### config.mk
export PLATFORM = ihp-sg13g2
export DESIGN_NAME = fifo_rd_pixel_packer
export DESIGN_NICKNAME = d
export VERILOG_FILES = /design/src/rtl/fifo_rd_pixel_packer.sv
export SDC_FILE = /design/constraint.sdc
export NUM_CORES = 1
export LEC_CHECK = 0
export BUFFER_PORTS_ARGS = -buffer_cell sg13g2_buf_4
export CAP_MARGIN = 15
export CELL_PAD_IN_SITES_DETAIL_PLACEMENT = 1
export CELL_PAD_IN_SITES_GLOBAL_PLACEMENT = 1
export CORE_AREA = 35 35 174 177
export DETAILED_ROUTE_END_ITERATION = 16
export DIE_AREA = 0 0 209 212
export PLACE_DENSITY = 0.79
export SLEW_MARGIN = 25
export SYNTH_ARGS = -nofsm -noshare
export SYNTH_HDL_FRONTEND = slang
export SYNTH_SLANG_ARGS = --single-unit
### constraint.sdc
create_clock -name clkr -period 1.3 [get_ports clkr]
set_input_delay 0 -clock clkr [delete_from_list [all_inputs] [get_ports clkr]]
set_output_delay 0 -clock clkr [all_outputs]
set_load 0.1 [all_outputs]
### src/rtl/fifo_rd_pixel_packer.sv
// ---------------------------------------------------------------------------
// fifo_rd_pixel_packer
//
// Read-side consumer of the 8-bit camera-byte FIFO. Bytes are popped whenever
// the FIFO is non-empty and there is room in a small internal byte queue.
// Byte pairs are packed into 16-bit RGB565 pixels, high byte first, tagged
// with frame coordinates and sof/eol markers, and offered on a valid/ready
// stream to the downstream stage.
//
// Ports:
//   clkr        FIFO read-domain clock (sole clock)
//   rst         synchronous active-high reset (shared with FIFO reset)
//   empty_flag  FIFO empty, high = empty
//   fifo_do     FIFO read data, valid the cycle after re was high
//   re          FIFO read enable
//   pix_ready   downstream accepts pixel
//   pix_valid   pixel available
//   pix_data    RGB565 pixel {first byte, second byte}
//   pix_x       column of pix_data
//   pix_y       line of pix_data
//   sof         high with pixel (0,0)
//   eol         high with pixel x = H_ACTIVE-1
//   frame_done  one-cycle pulse after the last pixel of a frame is accepted
// ---------------------------------------------------------------------------
module fifo_rd_pixel_packer #(
    parameter int H_ACTIVE = 640,
    parameter int V_ACTIVE = 480,
    parameter int X_W      = 11,
    parameter int Y_W      = 10
) (
    input  logic           clkr,
    input  logic           rst,
    input  logic           empty_flag,
    input  logic [7:0]     fifo_do,
    output logic           re,
    input  logic           pix_ready,
    output logic           pix_valid,
    output logic [15:0]    pix_data,
    output logic [X_W-1:0] pix_x,
    output logic [Y_W-1:0] pix_y,
    output logic           sof,
    output logic           eol,
    output logic           frame_done
);

    localparam logic [X_W-1:0] LAST_X = X_W'(H_ACTIVE - 1);
    localparam logic [Y_W-1:0] LAST_Y = Y_W'(V_ACTIVE - 1);

    logic           inflight_p0;
    logic [7:0]     byte_q_p1 [4];
    logic [2:0]     occ_p1;
    logic [7:0]     byte_q_nxt [4];
    logic [2:0]     occ_nxt;
    logic           out_free;
    logic           pop_pair;
    logic [X_W-1:0] x_cnt;
    logic [Y_W-1:0] y_cnt;

    // Read issue: the pop happening this cycle is deliberately ignored, so
    // occ + inflight never exceeds what the 4-entry queue can absorb.
    always_comb begin
        re       = !rst && !empty_flag && ((occ_p1 + 3'(inflight_p0)) < 3'd3);
        out_free = !pix_valid || pix_ready;
        pop_pair = (occ_p1 >= 3'd2) && out_free;
    end

    // Queue update: pop two from the head first, then append the captured
    // byte behind whatever remains, so push and pop can share a cycle.
    always_comb begin
        byte_q_nxt = byte_q_p1;
        occ_nxt    = occ_p1;
        if (pop_pair) begin
            byte_q_nxt[0] = byte_q_p1[2];
            byte_q_nxt[1] = byte_q_p1[3];
            occ_nxt       = occ_p1 - 3'd2;
        end
        if (inflight_p0) begin
            byte_q_nxt[occ_nxt[1:0]] = fifo_do;
            occ_nxt                  = occ_nxt + 3'd1;
        end
    end

    // ---- stage p0 -> p1: FIFO read return captured into the byte queue ----
    always_ff @(posedge clkr) begin
        if (rst) begin
            inflight_p0 <= 1'b0;
            occ_p1      <= 3'd0;
        end else begin
            inflight_p0 <= re;
            occ_p1      <= occ_nxt;
        end
    end

    // Queue contents are qualified by occ_p1, so they need no reset.
    always_ff @(posedge clkr) begin
        byte_q_p1 <= byte_q_nxt;
    end

    // ---- stage p1 -> p2: pixel output register and frame counters ----
    always_ff @(posedge clkr) begin
        if (rst) begin
            pix_valid  <= 1'b0;
            pix_data   <= 16'd0;
            pix_x      <= '0;
            pix_y      <= '0;
            sof        <= 1'b0;
            eol        <= 1'b0;
            frame_done <= 1'b0;
            x_cnt      <= '0;
            y_cnt      <= '0;
        end else begin
            frame_done <= pix_valid && pix_ready && (pix_x == LAST_X) && (pix_y == LAST_Y);
            if (pop_pair) begin
                pix_valid <= 1'b1;
                pix_data  <= {byte_q_p1[0], byte_q_p1[1]};
                pix_x     <= x_cnt;
                pix_y     <= y_cnt;
                sof       <= (x_cnt == '0) && (y_cnt == '0);
                eol       <= (x_cnt == LAST_X);
                // Coordinates advance on load, not on acceptance.
                if (x_cnt == LAST_X) begin
                    x_cnt <= '0;
                    y_cnt <= (y_cnt == LAST_Y) ? '0 : y_cnt + 1'b1;
                end else begin
                    x_cnt <= x_cnt + 1'b1;
                end
            end else if (pix_ready) begin
                pix_valid <= 1'b0;
            end
        end
    end

endmodule

# Word level (Yosys, flattened, before mapping)
# Cells that the tools add are included.
# classes
add_sub_neg	5
n_lt_le_gt_ge	4
eq_ne	4
n_mux	11
bitwise_logic	1
n_reduce_logical	16
# op_table
op	n
32-bit bitwise mux	1
32-bit 2-to-1 mux	1
11-bit by 10-bit equality test with 1-bit output (second input constant)	2
10-bit by 9-bit equality test with 1-bit output (second input constant)	2
8-bit demux with 2-bit select	1
16-bit 2-to-1 mux	1
11-bit by 1-bit adder with 11-bit output (second input constant)	1
11-bit zero test	1
11-bit 2-to-1 mux	1
10-bit by 1-bit adder with 10-bit output (second input constant)	1
10-bit zero test	1
10-bit 2-to-1 mux	1
1-bit logical AND	8
8-bit 2-to-1 mux	1
3-bit 2-to-1 mux	2
3-bit by 1-bit adder with 3-bit output	1
3-bit by 1-bit adder with 3-bit output (second input constant)	1
3-bit by 2-bit >= comparator with 1-bit output (second input constant)	1
3-bit >= comparator (second input constant)	1
1-bit zero test	3
3-bit by 1-bit < comparator with 1-bit output (second input constant)	1
3-bit by 2-bit < comparator with 1-bit output (second input constant)	1
2-bit inverter with 3-bit output	1
3-bit by 2-bit subtractor with 3-bit output (second input constant)	1
other kinds (4)	5
# totals
register_bits	98
input_bits	12
elab_cells	56

# Longest topological paths before layout
# Gate-level depths: netlist of the first run.
# depth
depth_word	11
mapped_depth	7
mapped_depth_nobuf	5

# Worst setup path before layout of the first run
# No wires, ideal clock.
# synth_path
kind	flip-flop to flip-flop
start	reg pix_valid
end	reg y_cnt[9]
setup_ps	122
t_arrival_ps	1357
t_required_ps	1178
path_slack_ps	-179
path_stages_with_launch	7
n_path_buf	1
period_less_slack_ps	1479
path_cell_list	dfrbpq_1 nand2b_1 and3_1 buf_1 nand4_1 nor3_1 mux2_1
# synth_between
elab_chain_len	4
# synth_lines
element	line_no	source
start: declaration	37	output logic pix_valid,
start signal: assignment	102	pix_valid <= 1'b0;
start signal: assignment	114	pix_valid <= 1'b1;
start signal: assignment	128	pix_valid <= 1'b0;
1-bit zero test	63	out_free = !pix_valid || pix_ready;
1-bit logical OR	63	
1-bit logical AND	64	pop_pair = (occ_p1 >= 3'd2) && out_free;
2-bit AND reduction (no line)	--	
end signal: assignment	123	y_cnt <= (y_cnt == LAST_Y) ? '0 : y_cnt + 1'b1;
end: declaration	57	logic [Y_W-1:0] y_cnt;
# No other way between the ends.
# A chain may end at the register's enable or synchronous reset.

# Final worst setup path of the first run
# layout_path
start	reg x_cnt[4]
end	reg y_cnt[9]
# layout_between
elab_chain_len	2
# layout_lines
element	line_no	source
start: declaration	56	logic [X_W-1:0] x_cnt;
start signal: assignment	125	x_cnt <= x_cnt + 1'b1;
11-bit by 10-bit equality test with 1-bit output	121	if (x_cnt == LAST_X) begin
2-bit AND reduction (no line)	--	
# No other way between the ends.

==> summary.md, run 1 <==
| Metric | Value |
|---|---|
| Final TNS setup | 0 ns |
| Critical Path End Type | register |
| IO Count | 54 |
| Die Y-Extent | 212 um |
| Mapped cell area | 0.008127 sq mm |
| Number of global-route vias before repair | 3792 |
| Via/cell ratio | 5.294 |
| Initial antenna violation count | 0 |
| Wire length per cell | 25.97 um |
| Initial drt markers | 230 |
| Failing checks | fanout limit |
| DRC errors left | 0 |
| Pins Over Slew Limit | 0 |
| H-tree levels | 4 |
| Total Wirelength | 16700 um |
| Most used flip-flop cell after synthesis | dfrbpq_1 |
| Core Area | 0.01888 sq mm |
| WP data required | 1.48 ns |
| Pleak | 507.1 nW |
| Gr usage total | 0.05091 |
| Critical-path cell list | and2_1 -> and4_1 -> nand4_1 -> buf_1 -> nor3_1 -> mux2_1 |
| Status | finished, violations left |
| Synth Warn # | 1 |
| WP data arrival | 1.48 ns |
| Buffer type at the clock tree root | buf_8 |
| Final min period | 1.299 ns |
| Commonest cells after routing, fill and taps aside | tiehi (98), dfrbpq_1 (95), nand2_1 (85) |
| Die area | 0.04431 sq mm |
| Placement row count | 36 |
| Clock Power Share | 0.373 |
| Maximum clock frequency | 770.0 MHz |
| Clk buf depth | 2 |
| Pwr dens | 688.8 mW/mm^2 |
| Clock Skew | 0.007494 ns |
| Psw | 0.001148 W |
| Worst setup SP type | register |
| Cts bufs inserted | 17 |
| CTS tree | done |
| GR Overflow Total | 0 |
| Detail Route Metal3 WL | 6545 um |
| Final core occ | 0.5759 |
| DR pass1 iterations | 4 |
| Clock-pin slew on the worst setup and hold paths | 0.03 ns |
| Commonest non-fill, non-tap cell in the layout | tiehi |
| Max-cap viol count | 0 |
| Initial Utilization | 0.4305 |
| Share of the yosys chip area belonging to registers | 0.5908 |
| Worst slew margin | 0.8916 |
| Sw Ratio | 0.1532 |
| Pins over their fanout limit | 1 |
| Area grow syn2layout | 33.78% |
| Slowest cell on crit path | dfrbpq_1 |
| Mapped Cells | 421 |
| Min-delay worst type | input pin to register |
| Measured slew at the worst slew-check pin | 0.2718 ns |
| Final setup violating endpoints | 0 |
| Clk Latency, worst-skew pair | 0.30 ns |
| Mapped Avg Cell Area | 19.30 sq um |
| PortBufs | 53 |
| Largest cells by area after synthesis | dfrbpq_1 (59%), mux2_1 (11%), nand2_1 (7.6%) |
| Via count | 3404 |
| Placer Congestion | 0.5188 |
| Combinational power share | 0.048 |
| Nets | 643 |
| CP peak stage delay | 0.23 ns |
| WS Path Type | register to register |
| First-pass GRT wire length | 26150 um |
| Die Width | 209 um |
| CTS Sinks | 98 |
| Metal2 wire length | 10050 um |
| Pin count of the biggest net entering global routing | 17 |
| P_int | 0.006340 W |
| Largest area contributor in the synthesized netlist | dfrbpq_1 |
| Register bit total from synthesis | 98 |
| Yosys cell types | 29 |
| Post-DRT Antenna Nets | 0 |
| VDD IR max | 0.005523 V |
| N_diodes | 0 |
| Flop pwr share | 0.578 |
| Final worst-path cycle share | 0.9990 |
| Post-DP HPWL | 13090 um |
| Critical path peak fanout | 4 |
| Metal4 WL | 108 um |
| Proportion of layout cells with a drive suffix above 1 | 0.1400 |
| Top cell type's share of synthesized area | 0.5908 |
| N_taps | 0 |
| Final count of hold timing violations | 0 |
==> what timing repair did <==
| item | in CTS | in global routing |
|---|---|---|
| hold buffers | 11 | 0 |
| hold endpoints to repair | 38 | 0 |
| resized for setup | 0 | 5 |
| setup buffers | 0 | 5 |
| endpoints found under the setup margin | 0 | 15 |
==> registers in the layout, summed over array words and instances (netlist names) <==
signal	cells
byte_q_p1	32
eol	1
frame_done	1
inflight_p0	1
occ_p1	3
pix_data	16
pix_valid	1
pix_x	11
pix_y	10
sof	1
x_cnt	11
y_cnt	10
==> path summary, 6_finish.rpt <==
kind,from,endpoint,slack (ns),cells after the start
max,x_cnt[4]$_SDFFE_PP0P_,y_cnt[9]$_SDFFE_PP0P_,0.001,6
min,empty_flag,inflight_p0$_SDFF_PP0_,0.21,3
max reg2reg,x_cnt[4]$_SDFFE_PP0P_,y_cnt[9]$_SDFFE_PP0P_,0.001,6
min reg2reg,byte_q_p1[21]$_DFF_P_,pix_data[5]$_SDFFE_PP0P_,0.29,2
==> synth_stat cells (2+ instances only) <==
library cell,number
or2_1,2
a21oi_1,50
xor2_1,9
nand3_1,8
nor3_1,6
or3_1,3
o21ai_1,8
nand2b_1,3
nand4_1,12
dfrbpq_1,98
and4_1,3
nor4_1,8
nor2_1,22
mux2_1,50
and3_1,2
inv_1,10
xnor2_1,5
nand3b_1,2
and2_1,4
buf_1,20
buf_8,2
nor2b_1,3
nand2_1,85
==> stage by stage <==
| step | hold WS (ns) | instance area [sq um] | setup WS [ns] | instances | total power (W) |
|---|---|---|---|---|---|
| floorplan | 0.05814 | 8842 | -0.02538 | 518 | 0.004596 |
| global placement | 0.1426 | 9816 | 0.1123 | 596 | 0.004682 |
| detailed placement | 0.1428 | 9816 | 0.04293 | 596 | 0.004703 |
| CTS | 0.1965 | 10820 | 0.004276 | 638 | 0.007538 |
| global route | 0.2038 | 10870 | -0.05614 | 643 | 0.007695 |
| finish | 0.2103 | 10870 | 0.001247 | 643 | 0.007489 |
==> kinds of logic (layout without fill, tap and decap cells) <==
family | after synthesis | count (layout) | synth area share
AO/OA/AOI/OAI | 59 | 59 | 0.06653
XOR/XNOR | 14 | 14 | 0.02501
buffers and inverters | 33 | 158 | 0.03148
flip-flops | 98 | 98 | 0.5908
multiplexers | 50 | 50 | 0.1116
other | 1 | 98 | 0.0008931
AND/OR/NAND/NOR | 166 | 166 | 0.1737
==> routing by layer <==
layer,share of wire,up-vias,GRT usage
Metal1,-,1857,-
Metal2,0.60,1526,0.1367
Metal3,0.39,21,0.07401
Metal4,0.0065,0,0
Metal5,0,-,0
==> power groups by stage <==
stage / clock, W / combinational (W) / sequential, W
after detailed placement: 0 / 0.000334 / 0.00437
after global placement: 0 / 0.000320 / 0.00436
final: 0.00280 / 0.000362 / 0.00433
after floorplan: 0 / 0.000225 / 0.00437
after CTS: 0.00285 / 0.000360 / 0.00433
after global routing: 0.00296 / 0.000396 / 0.00434
==> cell type report <==
class                           instances  area (sq um)
Inverter                               10         54.43
Clock inverter                         14         76.20
Multi-Input combinational cell        289          3074
Fill cell                            1206          8005
Sequential cell                        98          4806
Timing Repair Buffer                  117          1401
Tie cell                               98         711.2
Clock buffer                           17         749.3
==> worst max-delay path: cells and delay by family, from the launching register on <==
| family | cells | cell delay, ns |
|---|---|---|
| and+or+nand+nor | 4 | 0.65 |
| buffers and inverters | 1 | 0.13 |
| muxes | 1 | 0.19 |
| DFF | 1 | 0.23 |
Power figures use the tool's default switching activity.
==> inputs of run 2 (changes only) <==
--- a/config.mk
+++ b/config.mk
@@ -9,10 +9,11 @@
 export CAP_MARGIN = 15
 export CELL_PAD_IN_SITES_DETAIL_PLACEMENT = 1
 export CELL_PAD_IN_SITES_GLOBAL_PLACEMENT = 1
-export CORE_AREA = 35 35 174 177
+export CORE_AREA = 35 35 201 155
 export DETAILED_ROUTE_END_ITERATION = 16
-export DIE_AREA = 0 0 209 212
-export PLACE_DENSITY = 0.79
+export DIE_AREA = 0 0 236 190
+export PLACE_DENSITY = 0.78
+export SKIP_LAST_GASP = 1
 export SLEW_MARGIN = 25
 export SYNTH_ARGS = -nofsm -noshare
 export SYNTH_HDL_FRONTEND = slang
==> constraint.sdc (replaced) <==
create_clock -name clkr -period 1.3 [get_ports clkr]
set_input_delay 0.325 -clock clkr [delete_from_list [all_inputs] [get_ports clkr]]
set_output_delay 0.325 -clock clkr [all_outputs]
set_load 0.1 [all_outputs]
==> summary.md, run 2 (synthesized netlist as in run 1, its figures left out) <==
| Metric | Value |
|---|---|
| Total Wirelength | 17920 um (was 16700 um) |
| Commonest non-fill, non-tap cell in the layout | tiehi (unchanged) |
| Combinational power share | 0.049 (was 0.048) |
| N_taps | 0 (unchanged) |
| CTS tree | done (unchanged) |
| R2R depth | 7 (was 6) |
| IO Count | 54 (unchanged) |
| Post-DP HPWL | 14090 um (was 13090 um) |
| CTS hold repair buffers | 0 (was 11) |
| Nets | 654 (was 643) |
| Via count | 3534 (was 3404) |
| Min-delay worst type | input pin to register (unchanged) |
| Number of global-route vias before repair | 3912 (was 3792) |
| Dpl ws | -0.08910 ns (was 0.04293 ns) |
| Clock Power Share | 0.373 (about the same) |
| Largest Register | byte_q_p1 (unchanged) |
| Final TNS setup | 0 ns (unchanged) |
| CTS Sinks | 98 (unchanged) |
| GR Overflow Total | 0 (unchanged) |
| Pwr dens | 680.8 mW/mm^2 (was 688.8 mW/mm^2) |
| Sw Ratio | 0.1552 (was 0.1532) |
| RSZ-0062 raised after global routing | true |
| Clock-pin slew on the worst setup and hold paths | 0.03 ns (about the same) |
| Die Width | 236 um (was 209 um) |
| Critical path peak fanout | 4 (unchanged) |
| P_int | 0.006339 W (was 0.006340 W) |
| Pins Over Slew Limit | 0 (unchanged) |
| Max-cap viol count | 0 (unchanged) |
| Clk buf depth | 2 (unchanged) |
| Pleak | 530.5 nW (was 507.1 nW) |
| Gr usage total | 0.05432 (was 0.05091) |
| Psw | 0.001164 W (was 0.001148 W) |
| Placement row count | 31 (was 36) |
| Placed cell areas | 0.01012 sq mm (was 0.009816 sq mm) |
| Cts bufs inserted | 17 (unchanged) |
| Die Y-Extent | 190 um (was 212 um) |
| Largest regs | byte_q_p1 (32), pix_data (16) (unchanged) |
| Critical Path End Type | output port (was register) |
| Core Area | 0.01941 sq mm (was 0.01888 sq mm) |
| Clock Skew | 0.002178 ns (was 0.007494 ns) |
| Status | finished, violations left (unchanged) |
| DRC errors left | 0 (unchanged) |
| First-pass GRT wire length | 27620 um (was 26150 um) |
| VDD IR max | 0.009109 V (was 0.005523 V) |
| Worst setup SP type | register (unchanged) |
| Wire length per cell | 27.40 um (was 25.97 um) |
| Buffer type at the clock tree root | buf_8 (unchanged) |
| Clk Latency, worst-skew pair | 0.30 ns (about the same) |
| Worst slew margin | 0.9001 (was 0.8916) |
| Measured slew at the worst slew-check pin | 0.2505 ns (was 0.2718 ns) |
| Post-layout instance area | 0.01102 sq mm (was 0.01087 sq mm) |
| N_diodes | 0 (unchanged) |
| Slack of the critical path | 0.01608 ns (was 0.001247 ns) |
| Pins over their fanout limit | 1 (unchanged) |
| Final count of hold timing violations | 0 (unchanged) |
| WP data arrival | 0.96 ns (was 1.48 ns) |
| Final setup violating endpoints | 0 (unchanged) |
| Die area | 0.04484 sq mm (was 0.04431 sq mm) |
| Initial Utilization | 0.4188 (was 0.4305) |
| Via/cell ratio | 5.404 (was 5.294) |
| Initial antenna violation count | 0 (unchanged) |
| Post-DRT Antenna Nets | 0 (unchanged) |
| H-tree levels | 4 (unchanged) |
| Final core occ | 0.5680 (was 0.5759) |
| PortBufs | 53 (unchanged) |
| Area grow syn2layout | 35.63% (was 33.78%) |
| Failing checks | fanout limit (unchanged) |
| Final min period | 1.284 ns (was 1.299 ns) |
| WS Path Type | register to output port (was register to register) |
| Flop pwr share | 0.578 (about the same) |
| Pin count of the biggest net entering global routing | 17 (unchanged) |
| Max reg flops | 32 (unchanged) |
| Proportion of layout cells with a drive suffix above 1 | 0.1590 (was 0.1400) |
| Final worst-path cycle share | 0.9876 (was 0.9990) |
| DR pass1 iterations | 4 (unchanged) |
| Maximum clock frequency | 778.9 MHz (was 770.0 MHz) |
| Commonest cells after routing, fill and taps aside | tiehi (98), dfrbpq_1 (94), nand2_1 (84) (was tiehi (98), dfrbpq_1 (95), nand2_1 (85)) |
| Initial drt markers | 162 (was 230) |
| Placer Congestion | 0.4917 (was 0.5188) |
| Hold path cells | 2 (was 3) |
| WP data required | 0.98 ns (was 1.48 ns) |
[run 2: cell count changes in the layout (fill, tap and decap cells not counted), moves of 2 or more]
cell	previous run	this run
nor3_2	2	4
buf_1	41	54
nor3_1	5	3
dlygate4sd3_1	11	0
buf_8	3	12
[run 2: power by group through the flow]
stage               registers [W]  logic [W]  clock network [W]
CTS                       0.00434   0.000363            0.00285
finish                    0.00434   0.000367            0.00280
detailed placement        0.00437   0.000350                  0
global placement          0.00437   0.000338                  0
floorplan                 0.00437   0.000225                  0
global route              0.00434   0.000404            0.00296
[run 2: critical path, cell delays in order (launching register included)]
cell      delay [ns]
dfrbpq_1        0.20
inv_1           0.05
nor3_2          0.11
a21oi_2         0.06
nor3_2          0.10
buf_8           0.13
[run 2: timing repair]
| action | CTS | global route |
|---|---|---|
| pin swaps | 4 | 2 |
| resized for setup | 7 | 2 |
| setup endpoints to repair | 1 | 4 |
| setup buffers | 3 | 2 |
[run 2: area by class of cell]
type / instances / area, sq um
clock buffers: 17 / 749.3
clock inverters: 14 / 76.20
fillers: 1261 / 8383
inverters: 10 / 56.25
multi-input cells: 289 / 3094
flip-flops and latches: 98 / 4808
tie cells: 98 / 711.2
repair buffers: 128 / 1528
[run 2: layer usage]
metal | share of wire | vias to the layer above | wire length (um) | GRT usage
Metal1 | - | 1890 | - | -
Metal2 | 0.55 | 1609 | 9804 | 0.1308
Metal3 | 0.44 | 35 | 7945 | 0.08974
Metal4 | 0.0096 | 0 | 172 | 0.0006714
Metal5 | 0 | - | 0 | 0
[run 2: through the flow]
step | std cells | power [W] | hold slack (ns)
global placement | 618 | 0.004707 | 0.2875
CTS | 652 | 0.007554 | 0.1443
detailed placement | 618 | 0.004724 | 0.2904
finish | 654 | 0.007504 | 0.1632
global route | 654 | 0.007714 | 0.1407
floorplan | 518 | 0.004596 | 0.2730
[run 2: path summary, 6_finish.rpt]
| kind | start | end | slack, ns |
|---|---|---|---|
| setup reg to reg | x_cnt[4]$_SDFFE_PP0P_ | y_cnt[7]$_SDFFE_PP0P_ | 0.07 |
| hold reg to reg | byte_q_p1[22]$_DFF_P_ | pix_data[6]$_SDFFE_PP0P_ | 0.30 |
| hold / removal | empty_flag | inflight_p0$_SDFF_PP0_ | 0.16 |
| setup / recovery | occ_p1[1]$_SDFF_PP0_ | re | 0.02 |
==> inputs of run 3 (changes only) <==
--- a/config.mk
+++ b/config.mk
@@ -9,10 +9,10 @@
 export CAP_MARGIN = 15
 export CELL_PAD_IN_SITES_DETAIL_PLACEMENT = 1
 export CELL_PAD_IN_SITES_GLOBAL_PLACEMENT = 1
-export CORE_AREA = 35 35 201 155
+export CORE_AREA = 25 25 171 160
 export DETAILED_ROUTE_END_ITERATION = 16
-export DIE_AREA = 0 0 236 190
-export PLACE_DENSITY = 0.78
+export DIE_AREA = 0 0 196 185
+export PLACE_DENSITY = 0.79
 export SKIP_LAST_GASP = 1
 export SLEW_MARGIN = 25
 export SYNTH_ARGS = -nofsm -noshare
==> summary.md, run 3 (synthesized netlist as in run 1, its figures left out) <==
| Metric | Value |
|---|---|
| Worst reg2reg startpoint | occ_p1[1]$_SDFF_PP0_ (was x_cnt[4]$_SDFFE_PP0P_) |
| Final setup violating endpoints | 1 (was 0) |
| Wire length per cell | 26.58 um (was 27.40 um) |
| RR Endpoint | inflight_p0$_SDFF_PP0_ (was y_cnt[7]$_SDFFE_PP0P_) |
| WS Path Type | register to output port (unchanged) |
| CTS Sinks | 98 (unchanged) |
| Max-cap viol count | 0 (unchanged) |
| Pins Over Slew Limit | 0 (unchanged) |
| R2R depth | 15 (was 7) |
| Clk Latency, worst-skew pair | 0.30 ns (about the same) |
| Commonest non-fill, non-tap cell in the layout | tiehi (unchanged) |
| Nets | 662 (was 654) |
| Initial drt markers | 186 (was 162) |
| R2r setup slk | 0.02 ns (was 0.07 ns) |
| PortBufs | 53 (unchanged) |
| Final min period | 1.378 ns (was 1.284 ns) |
| Min-delay worst type | input pin to register (unchanged) |
| Fill cells | 1241 (was 1261) |
| Design Power | 0.007539 W (was 0.007504 W) |
| Via/cell ratio | 5.389 (was 5.404) |
| Total Wirelength | 17620 um (was 17920 um) |
| Status | finished, violations left (unchanged) |
| Hold path cells | 2 (unchanged) |
| First-pass GRT wire length | 27300 um (was 27620 um) |
| Via count | 3573 (was 3534) |
| Proportion of layout cells with a drive suffix above 1 | 0.1599 (was 0.1590) |
| RSZ-0062 raised after global routing | true (unchanged) |
| Failing checks | fanout limit, setup timing (was fanout limit) |
| N_taps | 0 (unchanged) |
| WP data arrival | 1.05 ns (was 0.96 ns) |
| Measured slew at the worst slew-check pin | 0.2256 ns (was 0.2505 ns) |
| DR pass1 iterations | 4 (unchanged) |
| Post-DP HPWL | 12990 um (was 14090 um) |
| Worst slew margin | 0.9100 (was 0.9001) |
| Core Area | 0.01924 sq mm (was 0.01941 sq mm) |
| Final TNS setup | -0.07833 ns (was 0 ns) |
| Initial Utilization | 0.4223 (was 0.4188) |
| Max reg flops | 32 (unchanged) |
| Commonest cells after routing, fill and taps aside | tiehi (98), dfrbpq_1 (93), nand2_1 (84) (was tiehi (98), dfrbpq_1 (94), nand2_1 (84)) |
| Finished Layout Cells | 663 (was 654) |
| Critical path peak fanout | 2 (was 4) |
| Maximum clock frequency | 725.5 MHz (was 778.9 MHz) |
| Cts bufs inserted | 17 (unchanged) |
| Clk buf depth | 2 (unchanged) |
| N_diodes | 0 (unchanged) |
| Largest regs | byte_q_p1 (32), pix_data (16) (unchanged) |
| Pwr dens | 683.0 mW/mm^2 (was 680.8 mW/mm^2) |
| WHS Endpoint | inflight_p0$_SDFF_PP0_ (unchanged) |
| DP Cell Count | 609 (was 618) |
| Largest Register | byte_q_p1 (unchanged) |
| Die Y-Extent | 185 um (was 190 um) |
| WP data required | 0.98 ns (about the same) |
| Post-DRT Antenna Nets | 0 (unchanged) |
| Die area | 0.03626 sq mm (was 0.04484 sq mm) |
| Gr usage total | 0.06676 (was 0.05432) |
| WHS | 0.1673 ns (was 0.1632 ns) |
| Register Area | 0.004810 sq mm (was 0.004808 sq mm) |
| Pins over their fanout limit | 1 (unchanged) |
| Multi-input logic area | 0.003094 sq mm (unchanged) |
| GR Overflow Total | 0 (unchanged) |
| Area grow syn2layout | 35.81% (was 35.63%) |
| Number of global-route vias before repair | 3894 (was 3912) |
| Die Width | 196 um (was 236 um) |
| Clock Skew | 0.004244 ns (was 0.002178 ns) |
| Slack of the critical path | -0.07833 ns (was 0.01608 ns) |
| Worst setup SP type | register (unchanged) |
| Buffer type at the clock tree root | buf_8 (unchanged) |
| VDD IR max | 0.02323 V (was 0.009109 V) |
| Startpoint of the worst hold path | empty_flag (unchanged) |
| DRC errors left | 0 (unchanged) |
| Pleak | 519.7 nW (was 530.5 nW) |
| Clock-pin slew on the worst setup and hold paths | 0.03 ns (about the same) |
| Pin count of the biggest net entering global routing | 17 (unchanged) |
| IO Count | 54 (unchanged) |
| Final count of hold timing violations | 0 (unchanged) |
| Final worst-path cycle share | 1.060 (was 0.9876) |
| H-tree levels | 4 (unchanged) |
| Placement row count | 35 (was 31) |
| Critical Path End Type | output port (unchanged) |
| CTS tree | done (unchanged) |
| Initial antenna violation count | 0 (unchanged) |
| Placer Congestion | 0.4925 (was 0.4917) |
[run 3: where the power goes]
| part | switching [W] | internal [W] |
|---|---|---|
| clock | 0.000954 | 0.00188 |
| sequential | 0.0000643 | 0.00428 |
| combinational | 0.000175 | 0.000186 |
[run 3: cell type report]
cell class / instances / area share
clock inverters: 14 / 0.006904
clock buffers: 18 / 0.06855
multi-input cells: 289 / 0.2803
flip-flops and latches: 98 / 0.4358
repair buffers: 136 / 0.1386
tie cells: 98 / 0.06444
inverters: 10 / 0.005425
[run 3: worst max-delay path by stage]
stage | startpoint | endpoint | cells past startpoint
after floorplan | pix_valid$_SDFFE_PP0P_ | y_cnt[9]$_SDFFE_PP0P_ | 6
after global placement | pix_ready | x_cnt[6]$_SDFFE_PP0P_ | 8
after detailed placement | pix_ready | x_cnt[6]$_SDFFE_PP0P_ | 8
after CTS | occ_p1[1]$_SDFF_PP0_ | y_cnt[2]$_SDFFE_PP0P_ | 8
after global routing | occ_p1[1]$_SDFF_PP0_ | re | 7
final | occ_p1[1]$_SDFF_PP0_ | re | 7
[run 3: metrics by stage]
stage            util  area, sq um  worst slack, ns
3_3_place_gp   0.5185         9977         0.007555
5_1_grt        0.5736        11040          -0.1579
2_1_floorplan       -         8847         0.001048
3_5_place_dp   0.5185         9977         -0.05904
4_1_cts        0.5691        10950        -0.002954
6_report       0.5736        11040         -0.07833
[run 3: worst max-delay path, stage by stage, from the launching register on]
cell,delay (ns)
dfrbpq_2,0.20
buf_8,0.08
inv_4,0.02
nor3_2,0.09
a21oi_2,0.05
buf_1,0.09
nor3_2,0.10
buf_8,0.13
[run 3: layer usage]
metal / routed length (um) / GRT usage / share of wire
Metal2: 10130 / 0.1797 / 0.57
Metal4: 254 / 0.0004949 / 0.014
Metal5: 0 / 0 / 0
Metal3: 7238 / 0.09712 / 0.41
[run 3: timing repair]
item                                   in CTS  in global routing
setup endpoints to repair                   1                 22
hold buffers                                0                  0
endpoints found under the hold margin       0                  0
gates resized for setup                     8                  7
pin swaps                                   2                  3
gates cloned                                0                  0
setup buffers                              15                  8
